## src/rtl/pair_drain_serializer.sv

```systemverilog
// Drain stage for the pair-exit FIFO: issues slot-aligned read pulses, captures the returned
// pair word, drops empty words and streams valid words out as DATA_W-bit beats, LSB beat first.
module pair_drain_serializer #(
    parameter int WORD_W   = 192,
    parameter int DATA_W   = 32,
    parameter int SLOT     = 16,
    parameter int READ_LAT = 1
) (
    input  logic              clk,
    input  logic              reset,
    input  logic              enable,
    input  logic [WORD_W-1:0] pair_word,
    output logic              read_ctrl,
    output logic [DATA_W-1:0] m_data,
    output logic              m_valid,
    output logic              m_last,
    input  logic              m_ready,
    output logic [31:0]       pair_cnt,
    output logic [31:0]       empty_cnt,
    output logic              busy
);

    localparam int BEATS = WORD_W / DATA_W;
    localparam int PH_W  = $clog2(SLOT);
    localparam int BI_W  = (BEATS > 1) ? $clog2(BEATS) : 1;

    localparam logic [PH_W-1:0] PH_LAST   = PH_W'(SLOT - 1);
    localparam logic [PH_W-1:0] PH_PRE    = PH_W'(SLOT - 2);
    localparam logic [PH_W-1:0] LAT_END   = PH_W'(READ_LAT);
    localparam logic [BI_W-1:0] BEAT_LAST = BI_W'(BEATS - 1);

    typedef enum logic [1:0] {
        ST_IDLE = 2'd0,
        ST_REQ  = 2'd1,
        ST_WAIT = 2'd2,
        ST_SEND = 2'd3
    } state_t;

    state_t                          state_r, state_s;
    logic [PH_W-1:0]                 phase_r, phase_s;
    logic [PH_W-1:0]                 lat_cnt_r, lat_cnt_s;
    logic [BI_W-1:0]                 beat_idx_r, beat_idx_s;
    logic [WORD_W-1:0]               capture_r, capture_s;
    logic [31:0]                     pair_cnt_r, pair_cnt_s;
    logic [31:0]                     empty_cnt_r, empty_cnt_s;
    logic                            read_ctrl_r, read_ctrl_s;
    logic                            m_valid_r, m_valid_s;
    logic                            m_last_r, m_last_s;
    logic                            busy_r, busy_s;
    logic [DATA_W-1:0]               m_data_r, m_data_s;
    logic [BEATS-1:0][DATA_W-1:0]    beats_s;

    // Next-state, counters and next registered output values
    always_comb begin
        state_s     = state_r;
        lat_cnt_s   = lat_cnt_r;
        beat_idx_s  = beat_idx_r;
        capture_s   = capture_r;
        pair_cnt_s  = pair_cnt_r;
        empty_cnt_s = empty_cnt_r;
        read_ctrl_s = 1'b0;

        if (phase_r == PH_LAST) begin
            phase_s = {PH_W{1'b0}};
        end else begin
            phase_s = phase_r + {{(PH_W-1){1'b0}}, 1'b1};
        end

        case (state_r)
            ST_IDLE: begin
                // Request one cycle ahead so the registered pulse lands on the slot cycle
                if (enable && (phase_r == PH_PRE)) begin
                    state_s     = ST_REQ;
                    read_ctrl_s = 1'b1;
                end else begin
                    state_s = ST_IDLE;
                end
            end
            ST_REQ: begin
                state_s   = ST_WAIT;
                lat_cnt_s = {{(PH_W-1){1'b0}}, 1'b1};
            end
            ST_WAIT: begin
                if (lat_cnt_r == LAT_END) begin
                    capture_s = pair_word;
                    if (pair_word == {WORD_W{1'b0}}) begin
                        empty_cnt_s = empty_cnt_r + 32'd1;
                        state_s     = ST_IDLE;
                    end else begin
                        beat_idx_s = {BI_W{1'b0}};
                        state_s    = ST_SEND;
                    end
                end else begin
                    lat_cnt_s = lat_cnt_r + {{(PH_W-1){1'b0}}, 1'b1};
                end
            end
            ST_SEND: begin
                if (m_valid_r && m_ready) begin
                    if (beat_idx_r == BEAT_LAST) begin
                        pair_cnt_s = pair_cnt_r + 32'd1;
                        beat_idx_s = {BI_W{1'b0}};
                        state_s    = ST_IDLE;
                    end else begin
                        beat_idx_s = beat_idx_r + {{(BI_W-1){1'b0}}, 1'b1};
                    end
                end else begin
                    beat_idx_s = beat_idx_r;
                end
            end
            default: begin
                state_s = ST_IDLE;
            end
        endcase

        beats_s   = capture_s;
        m_valid_s = (state_s == ST_SEND);
        busy_s    = (state_s != ST_IDLE);
        if (state_s == ST_SEND) begin
            m_data_s = beats_s[beat_idx_s];
            m_last_s = (beat_idx_s == BEAT_LAST);
        end else begin
            m_data_s = {DATA_W{1'b0}};
            m_last_s = 1'b0;
        end
    end

    // State and output registers; reset realigns the phase so the first slot follows release
    always_ff @(posedge clk) begin
        if (reset) begin
            state_r     <= ST_IDLE;
            phase_r     <= PH_LAST;
            lat_cnt_r   <= {PH_W{1'b0}};
            beat_idx_r  <= {BI_W{1'b0}};
            capture_r   <= {WORD_W{1'b0}};
            pair_cnt_r  <= 32'd0;
            empty_cnt_r <= 32'd0;
            read_ctrl_r <= 1'b0;
            m_valid_r   <= 1'b0;
            m_last_r    <= 1'b0;
            m_data_r    <= {DATA_W{1'b0}};
            busy_r      <= 1'b0;
        end else begin
            state_r     <= state_s;
            phase_r     <= phase_s;
            lat_cnt_r   <= lat_cnt_s;
            beat_idx_r  <= beat_idx_s;
            capture_r   <= capture_s;
            pair_cnt_r  <= pair_cnt_s;
            empty_cnt_r <= empty_cnt_s;
            read_ctrl_r <= read_ctrl_s;
            m_valid_r   <= m_valid_s;
            m_last_r    <= m_last_s;
            m_data_r    <= m_data_s;
            busy_r      <= busy_s;
        end
    end

    assign read_ctrl = read_ctrl_r;
    assign m_data    = m_data_r;
    assign m_valid   = m_valid_r;
    assign m_last    = m_last_r;
    assign pair_cnt  = pair_cnt_r;
    assign empty_cnt = empty_cnt_r;
    assign busy      = busy_r;

endmodule

```

## config.mk

```make
export PLATFORM = asap7
export DESIGN_NAME = pair_drain_serializer
export DESIGN_NICKNAME = d
export VERILOG_FILES = /design/src/rtl/pair_drain_serializer.sv
export SDC_FILE = /design/constraint.sdc
export NUM_CORES = 1
export LEC_CHECK = 0
export ABC_AREA = 1
export BUFFER_PORTS_ARGS = -buffer_cell BUFx4_ASAP7_75t_R
export CAP_MARGIN = 30
export CORE_MARGIN = 1.5
export CORE_UTILIZATION = 50
export CORNER = BC
export CTS_BUF_LIST = BUFx4_ASAP7_75t_R
export DETAILED_ROUTE_END_ITERATION = 8
export PLACE_DENSITY = 0.8
export REMOVE_ABC_BUFFERS = 1
export SLEW_MARGIN = 10
export SYNTH_ARGS = -nofsm -noshare
export SYNTH_HDL_FRONTEND = slang
export SYNTH_SLANG_ARGS = --single-unit
```

## constraint.sdc

```tcl
# times in ps, capacitances in fF
create_clock -name clk -period 330 [get_ports clk]
set_clock_uncertainty 5 [all_clocks]
set_input_delay 16.5 -clock clk [delete_from_list [all_inputs] [get_ports clk]]
set_output_delay 16.5 -clock clk [all_outputs]
set_load 2 [all_outputs]
```

======== Word-level counts from Yosys, hierarchy flattened ========
Cells that the tools add are included.
storage, ports and cells
  output and inout bits ................... 100
  word-level logic and storage cells ...... 60
  input port bits ......................... 196
  flip-flop bits (word level) ............. 305
cells by class
  eq/ne operators ......................... 10
  bitwise logic cells ..................... 2
  order comparisons ....................... 1
  reduce and logical (&&, ||, !) cells .... 11
  $add $sub $neg .......................... 5
  muxes and demuxes ....................... 19
operator list
  operator                                                                       number
  192-bit 2-to-1 mux                                                             2
  192-bit zero test                                                              1
  32-bit binary-select mux with 3-bit select                                     1
  32-bit by 1-bit adder with 32-bit output (second input constant)               2
  32-bit 2-to-1 mux                                                              1
  3-bit 2-to-1 mux                                                               4
  4-bit by 1-bit adder with 4-bit output (second input constant)                 2
  4-bit == test (second input constant)                                          2
  2-bit 2-to-1 mux                                                               4
  4-bit 2-to-1 mux                                                               2
  2-bit case mux with 4 select lines                                             1
  4-bit case mux with 2 select lines                                             1
  2-bit == test (second input constant)                                          3
  3-bit == test (second input constant)                                          2
  3-bit case mux with 2 select lines                                             1
  3-bit AND reduction                                                            2
  4-bit by 1-bit == test with 1-bit output (second input constant)               1
  3-bit by 4-bit less-than comparator with 1-bit output (second input constant)  1
  2-bit nonzero test                                                             2
  2-bit OR reduction                                                             2
  3-bit by 1-bit adder with 3-bit output (second input constant)                 1
  2-bit by 1-bit == test with 1-bit output (second input constant)               1
  1-bit logical AND                                                              2
  2-bit zero test                                                                1
  other kinds (4)                                                                6

======== Depth between registers and ports, before layout ========
Gate-level depths: netlist (run 1).
  word-level depth ........................ 7
  mapped depth ............................ 15
  gate-level depth less buffers ........... 13

======== Worst setup path before layout (run 1) ========
OpenSTA, ideal clock, no wires.
  path type ............................... flip-flop to flip-flop
  from .................................... register state_r[1]
  to ...................................... register m_data_r[10], in the netlist m_data[10]
  buffers on the path ..................... 2
  path slack .............................. 75.1 ps
  cell stages (with the launch flop) ...... 11
  library setup time ...................... 14.4 ps
  data arrival time ....................... 235.5 ps
  period minus slack after synthesis ...... 254.9 ps
  path through ............................ DFFHQNx1 -> INVx1 -> NAND2x1 -> INVx1 -> OA211x2 -> AO21x1 -> AOI21x1 -> BUFx3 -> BUFx2 -> OAI21x1 -> AOI21x1
between the ends
  cells in the longest elaborated chain, start to end .. 6
  elaborated cells between the ends (all ways) .. 15
ends and longest elaborated chain
  what                                line  text
  from (decl)                         39    state_t state_r, state_s;
  from (signal assigned)              143   state_r <= state_s;
  2-bit 2-to-1 mux                    99    if (beat_idx_r == BEAT_LAST) begin
  2-bit 2-to-1 mux                    98    if (m_valid_r && m_ready) begin
  2-bit case mux with 4 select lines  69    case (state_r)
  2-bit == test                       118   if (state_s == ST_SEND) begin
  1-bit NOT (no line)                 -
  2-bit OR reduction (no line)        -
  to (signal assigned)                140   m_data_r <= {DATA_W{1'b0}};
  to (signal assigned)                153   m_data_r <= m_data_s;
  to (decl)                           50    logic [DATA_W-1:0] m_data_r, m_data_s;
Parallel ways exist; a longest one is shown, timed or not. The select of a mux whose other input is x is not followed.
A chain may end at the register's enable or synchronous reset.

======== Worst setup path after layout (run 1) ========
  from .................................... register lat_cnt_r[0]
  to ...................................... register m_data_r[1], in the netlist m_data[1]
between the ends
  cells in the longest elaborated chain, start to end .. 6
  elaborated cells between the ends (all ways) .. 12
ends and longest elaborated chain
  what                                                                                                line  text
  from (decl)                                                                                         41    logic [PH_W-1:0] lat_cnt_r, lat_cnt_s;
  from (signal assigned)                                                                              132   lat_cnt_r <= {PH_W{1'b0}};
  from (signal assigned)                                                                              145   lat_cnt_r <= lat_cnt_s;
  4-bit by 1-bit == test with 1-bit output *                                                          84    if (lat_cnt_r == LAT_END) begin
  parallel branches: the longest is 5 deep, another holds 32-bit binary-select mux with 3-bit select  -
Every way passes the cells marked *. The select of a mux whose other input is x is not followed.

==> results.cfg, run 1 <==
[placement]
placed_area_um2 = 275
gp_congestion = 0.561
dpl.hpwl_um = 4300
io_buffers = 295

[clock_tree]
cts_tree = built
cts_buffer_depth = 3
clk_pin_slew_worst_paths_ps = 14
cts-root-buf = BUFx4
clock_latency_ps = 77
clock_sinks = 305
cts_made_buffers = 53
htreeDepth = 2

[sta]
grt_setup_unrepaired = false
fin_crit_sh_pct = 91.4
finalSetupViolations = 0
hold_viol = 0
timing.setup.tns_ps = 0
hold-worst-slack_ps = 5.19
finalCriticalPeriod_ps = 302
fmax_mhz = 3310
relSlewSlack_pct = 40.2
worstMarginPinSlew_ps = 191
slew_violations = 0

[cells_and_area]
drive_gt1_share_pct = 43.2
diodes = 0
final_cell_area_um2 = 327
nFillCells = 2197
syn_to_final_growth_pct = 33.7
multi_input_area_um2 = 140
final_core_util_pct = 67.6
regArea_um2 = 88.9
fin_nets = 3112

[synth]
synth_area_leaders = DFFHQNx1 36%, NOR2x1 17%, NAND2x1 11%, AOI21x1 5.9%, AND2x2 5.6%
yosysWarnings = 1
avgSynthCellArea_um2 = 0.119
synth-seq-cells = 305
synth_ff_type = DFFHQNx1
ys_types = 31
ys_top_cells_by_count = 465 x NOR2x1, 305 x DFFHQNx1, 305 x NAND2x1
netlist_area_um2 = 244
synthArstFlopShare_pct = 0
synth_most_common_cell = NOR2x1
ys_seq_area_share_pct = 36.4
synth_top_area_cell = DFFHQNx1
syn_inst = 2055
synth_top_area_share_pct = 36.4

[min_path]
worst_hold_path.num_cells = 7
min_from = pair_word[155]
hold_end = capture_r[155]
hp-class = primary input to flop

[setup_path]
crit_path_max_incr_delay_ps = 45
timing.rr.end = m_data[1]
crit_chain = INVx1 > AND4x1 > AND2x6 > BUFx6f > NOR2x1 > AO21x1 > NAND2x1 > AOI21x1 > OAI21x1 > AOI21x1
start_kind = flop
critical_path_buf_inv_count = 2
regToRegSetupSlack_ps = 28
critPathKind = flop to flop
worst_r2r_path_depth = 10
required_ps = 397
slowest_stage = DFFHQNx1
end_kind = flop
cpMostUsedCell = AOI21x1
crit_arrival_ps = 369
r2r-start = lat_cnt_r[0]
worstPathMaxFanout = 55
critical_path.top_delay_family = simple AND/OR/NAND/NOR gates

[global_routing]
overflow = 0
groute.usage.overall_pct = 12.3
grt_max_degree = 84
grt_pass1_vias = 19600
grt_pass1_wl_um = 10200

[status]
status = complete, no violations

[floorplan]
dieHeight_um = 25.1
rows = 81
die_w_um = 25.1
start_util_pct = 50.6
die-area_um2 = 630
ioPinCount = 296
coreArea_um2 = 483

[routing]
wirelength_um = 6730
drtIter0Drc = 314
drtPass1Iterations = 4
detail-route-antenna-nets = 0
via_per_inst = 6.75
drc = 0
wl_per_cell_um = 2.16
dr_total_vias = 21000

[job]
max_cap_viol_count = 0

[power]
peakVddDrop_v = 0.00512
p_total_mw = 2.82
p_leak_nw = 225
powerDensity_nw_per_um2 = 8620
==> metal layers <==
| layer | part of all wire [%] | GRT usage (%) | vias up | wire length (um) |
|---|---|---|---|---|
| M1 | - | - | 8266 | - |
| M2 | 36 | 26.9 | 11100 | 2390 |
| M3 | 50 | 25.6 | 1337 | 3360 |
| M4 | 9.9 | 3.06 | 286 | 665 |
| M5 | 4.7 | 4.16 | 0 | 315 |
| M6 | 0 | 0 | 0 | 0 |
| M7 | 0 | 0 | - | 0 |
==> final cells by class <==
class | count | area share (%)
Multi-Input combinational cell | 1492 | 42.9
Sequential cell | 305 | 27.2
Inverter | 145 | 1.98
Clock inverter | 11 | 0.201
Clock buffer | 77 | 2.41
Tap cell | 162 | 1.45
Timing Repair Buffer | 919 | 23.8
==> worst max path at each step <==
| stage | start | depth (start not counted) | to |
|---|---|---|---|
| floorplan | lat_cnt_r[0] | 7 | empty_cnt[23] |
| global placement | pair_word[185] | 14 | m_data[24] |
| detailed placement | pair_word[185] | 14 | m_data[28] |
| CTS | lat_cnt_r[0] | 10 | m_data[22] |
| global route | lat_cnt_r[0] | 10 | m_data[1] |
| finish | lat_cnt_r[0] | 10 | m_data[1] |
==> what timing repair did <==
item | CTS | global route
resized for setup | 0 | 0
hold buffers | 506 | 80
endpoints found under the setup margin | 0 | 0
setup buffers | 0 | 0
hold endpoints to repair | 246 | 41
==> sequential cells by signal (all words and copies together), names as in the netlist <==
register and cells:
phase_r 4, state_r 2, m_last 1, m_valid 1
beat_idx_r 3, lat_cnt_r 4, read_ctrl 1, pair_cnt 32
m_data 32, capture_r 192, empty_cnt 32, busy 1
==> tightest hold or removal path, delay by kind of cell <==
family          cells  cell delay, ps
compound gates      1              14
simple gates        2              14
buf+inv             4              53
==> cell usage in the layout, fill, tap and decap left out <==
cell type  instances
AND3x1            52
OR4x1              6
AOI22x1            2
INVx1            138
OA21x2            84
NOR3x1             2
AOI21x1          124
AND2x4             1
AND2x6             1
OAI21x1           87
NOR2x2             1
NAND3x1            7
AND4x1            15
BUFx6f            16
AOI211x1           1
AO21x1           153
AND2x2           155
AO32x1             1
INVx3              2
NOR2x1           465
OR5x1              4
AND5x1             5
OR2x2              3
INVx2             16
NAND2x1          305
BUFx24             2
XOR2x2             6
AND3x2             1
NAND2x2            1
DFFHQNx1         305
OR3x1              2
BUFx4            372
OA211x2            8
BUFx3             20
BUFx2            586
==> through the flow <==
step / instances / setup WS (ps)
global route: 3111 / 19.8
CTS: 3031 / 47.9
detailed placement: 2437 / 40.6
finish: 3111 / 28.3
floorplan: 1942 / -397
global placement: 2437 / 45.0
==> logic make-up (layout without fill, tap and decap cells) <==
group / after synthesis / in the layout / share of synthesized area (%)
buf+inv: 258 / 1152 / 6.21
simple gates: 1026 / 1026 / 37.3
compound gates: 460 / 460 / 19.7
flops: 305 / 305 / 36.4
xor+xnor: 6 / 6 / 0.394
==> power breakdown <==
group          leakage (nW)  switching [mW]  internal, mW  total [mW]
clock network          6.24           0.531         0.559        1.09
registers              50.2         0.00374          1.40        1.41
logic                   168           0.138         0.184       0.322
total                   225           0.672          2.14        2.82
(Power assumes the default switching activity.)
==> inputs of run 2 (changes only) <==
clock period = 290 ps   (was 330 ps; I/O delays follow)
==> run 2 against run 1 <==
  * Total power is 14% higher
  * Clock power rose by 14%
  * Critical endpoint is now m_data[23]
  * Worst setup slack got worse by 19 ps
  * Non-clock buffer count is 78 higher
  * Cell area increased by 1.9%
  * Wire length grew 4.0%
  * Critical path depth is the same
  * Sequential power up 13%
==> results.cfg, run 2 (synthesis results as in run 1) <==
[setup_path]
start_kind = flop
timing.critical_path.from = state_r[0]
crit_cells = 10
worstPathMaxFanout = 57
r2r-start = state_r[0]
critPathKind = flop to flop
worst_r2r_path_depth = 10
slowest_stage = DFFHQNx1
critical_path_buf_inv_count = 3
crit_path_max_incr_delay_ps = 44
end_kind = flop
crit_arrival_ps = 348
cpMostUsedCell = NOR2x1
required_ps = 357
crit_chain = INVx1 > NOR2x1 > AND2x6 > BUFx6f > NAND2x1 > BUFx2 > OA21x2 > NOR2x1 > OAI21x1 > AOI21x1
critical_path.top_delay_family = simple AND/OR/NAND/NOR gates

[sta]
slew_violations = 0
fin_crit_sh_pct = 96.9
fmax_mhz = 3560
finalSetupViolations = 0
grt_setup_unrepaired = false
finalCriticalPeriod_ps = 281
worstMarginPinSlew_ps = 130
setup_ws_ps = 8.88
hold_viol = 0
relSlewSlack_pct = 59.3
timing.setup.tns_ps = 0

[cells_and_area]
diodes = 0
final_cell_mix = 650 x BUFx2, 465 x NOR2x1, 370 x BUFx4
drive_gt1_share_pct = 44.8
final_core_util_pct = 68.9
fin_nets = 3190
final_common_cell = BUFx2
regMostFlops = capture_r
largest_register_ffs = 192
syn_to_final_growth_pct = 36.3

[routing]
wirelength_um = 7000
drc = 0
via_per_inst = 6.68
detail-route-antenna-nets = 0
drtPass1Iterations = 4
dr_total_vias = 21300
drtIter0Drc = 303
wl_per_cell_um = 2.19

[floorplan]
die_w_um = 25.1
rows = 81
dieHeight_um = 25.1
start_util_pct = 50.6
coreArea_um2 = 483
die-area_um2 = 630
ioPinCount = 296

[power]
sw_frac_of_total_pct = 24.3
powerDensity_nw_per_um2 = 9650
peakVddDrop_v = 0.00609
p_total_mw = 3.21
p_seq_share_pct = 49.8
clockPowerShare_pct = 38.7
intPower_mw = 2.43
pwr-share-comb_pct = 11.5
p_switching_mw = 0.779
p_leak_nw = 233

[clock_tree]
clk_pin_slew_worst_paths_ps = 14
clock_latency_ps = 76
ctsResizeCount = 0
cts_buffer_depth = 3
cts_made_buffers = 53
cts_tree = built
clock_sinks = 305
cts-root-buf = BUFx4
htreeDepth = 2

[global_routing]
grt_max_degree = 58
grt_pass1_wl_um = 10400
grt_pass1_vias = 20000
groute.usage.overall_pct = 12.5
overflow = 0

[status]
status = complete, no violations

[placement]
dpl.hpwl_um = 4420
gp_congestion = 0.561
io_buffers = 295
pre_cts_ws_ps = 22.1

[min_path]
worst_hold_path.num_cells = 7
min_from = pair_word[186]
hp-class = primary input to flop

[job]
max_cap_viol_count = 0
[run 2: cell types whose count changed in the layout (fill, tap and decap cells not counted), sizes merged]
cell / change
BUF: +76
INV: +7
[run 2: area by class of cell]
cell class | count | area [um2]
clock buffer | 75 | 7.65
clock inverter | 18 | 1.05
fill | 2185 | 150
inverter | 145 | 6.46
multi-input combinational | 1492 | 140
sequential | 305 | 88.9
tap | 162 | 4.72
timing repair buffer | 997 | 83.8
[run 2: through the flow]
step / std cells / instance area [um2] / hold slack (ps)
3_5_place_dp: 2451 / 277 / 33.8
4_1_cts: 3056 / 323 / -32.2
5_1_grt: 3194 / 333 / 0.394
3_3_place_gp: 2451 / 277 / 33.3
2_1_floorplan: 1942 / 236 / 4.23
6_report: 3194 / 333 / 5.04
[run 2: layer usage]
| metal | track usage [%] | vias to the layer above | wire length (um) | share of wire (%) |
|---|---|---|---|---|
| M2 | 26.5 | 11200 | 2410 | 34 |
| M7 | 0 | - | 0 | 0 |
| M1 | - | 8427 | - | - |
| M5 | 3.94 | 0 | 349 | 5.0 |
| M4 | 3.30 | 319 | 675 | 9.6 |
| M6 | 0 | 0 | 0 | 0 |
| M3 | 26.7 | 1410 | 3560 | 51 |
[run 2: final timing paths]
kind	end	slack, ps
setup / recovery	m_data[23]	9
hold / removal	capture_r[186]	5
setup reg to reg	m_data[23]	9
hold reg to reg	empty_cnt[22]	34
[run 2: power groups by stage]
stage                     combinational (mW)  clock [mW]  sequential, mW
after detailed placement               0.237           0            1.65
after global placement                 0.236           0            1.65
after floorplan                       0.0920           0            1.65
final                                  0.370        1.24            1.60
after CTS                              0.333        1.24            1.60
after global routing                   0.382        1.30            1.60
[run 2: timing repair]
action | in CTS | in global routing
setup buffers | 0 | 0
hold buffers | 512 | 138
hold endpoints to repair | 232 | 86
[run 2: worst reg2reg max path, stage delays in order, from the launching register on]
cell	delay, ps
DFFHQNx1	44
INVx1	19
NOR2x1	23
AND2x6	36
BUFx6f	34
NAND2x1	46
BUFx2	17
OA21x2	18
NOR2x1	11
OAI21x1	16
AOI21x1	10
==> inputs of run 3 (changes only) <==
CORE_UTILIZATION = 59   (was 50)
PLACE_DENSITY = 0.91   (was 0.8)
REMOVE_ABC_BUFFERS = not set   (was 1)
==> run 3 against run 2 <==
  * Die area decreased by 13%
  * Utilization grew 12 points
  * Critical path depth grew 1
  * First-iteration DRC count up 29%
  * Register-to-register slack got worse by 5 ps
  * Highest routed layer is now M7
==> results.cfg, run 3 (synthesis results as in run 1) <==
[routing]
dr.max_layer_used = M7
drc = 0
drt-m2-wl_um = 2230
via_per_inst = 7.09
wl_per_cell_um = 2.42
dr_total_vias = 22000
wl_m3_um = 3880
drtIter0Drc = 390
wirelength_um = 7510
detail-route-antenna-nets = 0
drtPass1Iterations = 4
dr_wl_m4_um = 944

[setup_path]
critical_path_buf_inv_count = 4
required_ps = 356
crit_path_max_incr_delay_ps = 45
cpMostUsedCell = NOR2x1
worst_r2r_path_depth = 11
crit_arrival_ps = 352
critical_path.top_delay_family = buffers and inverters
end_kind = flop
critPathKind = flop to flop
worstPathMaxFanout = 34
slowest_stage = DFFHQNx1
regToRegSetupSlack_ps = 4
crit_chain = INVx1 > NOR2x1 > AND2x6 > BUFx6f > BUFx10 > NAND2x1 > BUFx2 > OA21x2 > NOR2x1 > OAI21x1 > AOI21x1
crit_cells = 11
r2r-start = state_r[0]
start_kind = flop
timing.rr.end = m_data[24]

[placement]
gp_congestion = 0.594
dpl.hpwl_um = 4520
io_buffers = 295

[clock_tree]
clk_pin_slew_worst_paths_ps = 14
cts_made_buffers = 52
clock_sinks = 305
htreeDepth = 2
cts_buffer_depth = 3
clock_latency_ps = 77
cts_tree = built
cts-root-buf = BUFx4

[floorplan]
dieHeight_um = 23.3
start_util_pct = 60.2
die-area_um2 = 545
coreArea_um2 = 406
ioPinCount = 296
rows = 74
die_w_um = 23.3

[cells_and_area]
diodes = 0
syn_to_final_growth_pct = 34.2
multi_input_area_um2 = 140
drive_gt1_share_pct = 43.5
regMostFlops = capture_r
nFillCells = 1530
fin_nets = 3124
final_common_cell = BUFx2
largest_register_ffs = 192
regArea_um2 = 89.0
final_cell_mix = 584 x BUFx2, 465 x NOR2x1, 361 x BUFx4

[sta]
hold-worst-slack_ps = 5.02
finalCriticalPeriod_ps = 286
fin_crit_sh_pct = 98.6
finalSetupViolations = 0
worstMarginPinSlew_ps = 191
hold_viol = 0
fmax_mhz = 3500
grt_setup_unrepaired = false
timing.setup.tns_ps = 0
slew_violations = 0
relSlewSlack_pct = 40.4

[min_path]
worst_hold_path.num_cells = 7
hp-class = primary input to flop
hold_end = capture_r[175]
min_from = pair_word[175]

[global_routing]
overflow = 0
grt_pass1_wl_um = 11000
groute.usage.overall_pct = 15.9
grt_pass1_vias = 21000
grt_max_degree = 71

[power]
powerDensity_nw_per_um2 = 9550
peakVddDrop_v = 0.00420
p_total_mw = 3.13
p_leak_nw = 228

[job]
max_cap_viol_count = 0

[status]
status = complete, no violations

[synth]
syn_nets = 2251
-- run 3: worst reg2reg max path: cells and delay by family, from the launching register on --
kind | cells | stage delay [ps]
AOI/OAI and AO/OA | 3 | 45
DFF | 1 | 45
and+or+nand+nor | 4 | 89
buffers and inverters | 4 | 98
-- run 3: cell type report --
class                           instances  area share, %
Multi-Input combinational cell       1492           42.8
Sequential cell                       305           27.1
Timing Repair Buffer                  932           24.4
Clock buffer                           66           2.05
Inverter                              145           1.97
Tap cell                              148           1.32
Clock inverter                         17          0.302
-- run 3: power by group --
part           switching (mW)  total [mW]  leakage [nW]  internal [mW]
logic                   0.160       0.369           172          0.209
registers             0.00446        1.60          50.3           1.59
clock network           0.610        1.16          5.58          0.554
-- run 3: what timing repair did --
action	CTS	global route
endpoints found under the setup margin	0	17
endpoints found under the hold margin	253	45
hold buffers	506	78
setup buffers	0	0
gates resized for setup	0	3
-- run 3: worst max-delay path by stage --
stage,start,end,slack [ps]
after floorplan,state_r[1],m_data[10],35
after detailed placement,pair_word[161],m_data[8],17
after global routing,state_r[0],m_data[24],1
after CTS,lat_cnt_r[0],m_data[30],11
final,state_r[0],m_data[24],4
after global placement,pair_word[161],m_data[9],20
-- run 3: layer usage --
metal / global-route usage, % / vias to the layer above
M6: 0.0228 / 2
M4: 4.89 / 363
M7: 0.0521 / -
M1: - / 8286
M2: 31.1 / 11500
M5: 5.80 / 4
M3: 35.2 / 1848
-- run 3: through the flow --
stage / setup slack, ps / cells / instance area (um2) / util [%]
floorplan: 35.1 / 2055 / 244 / -
global placement: 19.7 / 2438 / 277 / 68.4
detailed placement: 16.5 / 2438 / 277 / 68.4
CTS: 10.9 / 3027 / 322 / 79.4
global route: 0.981 / 3105 / 328 / 80.8
finish: 3.97 / 3105 / 328 / 80.8
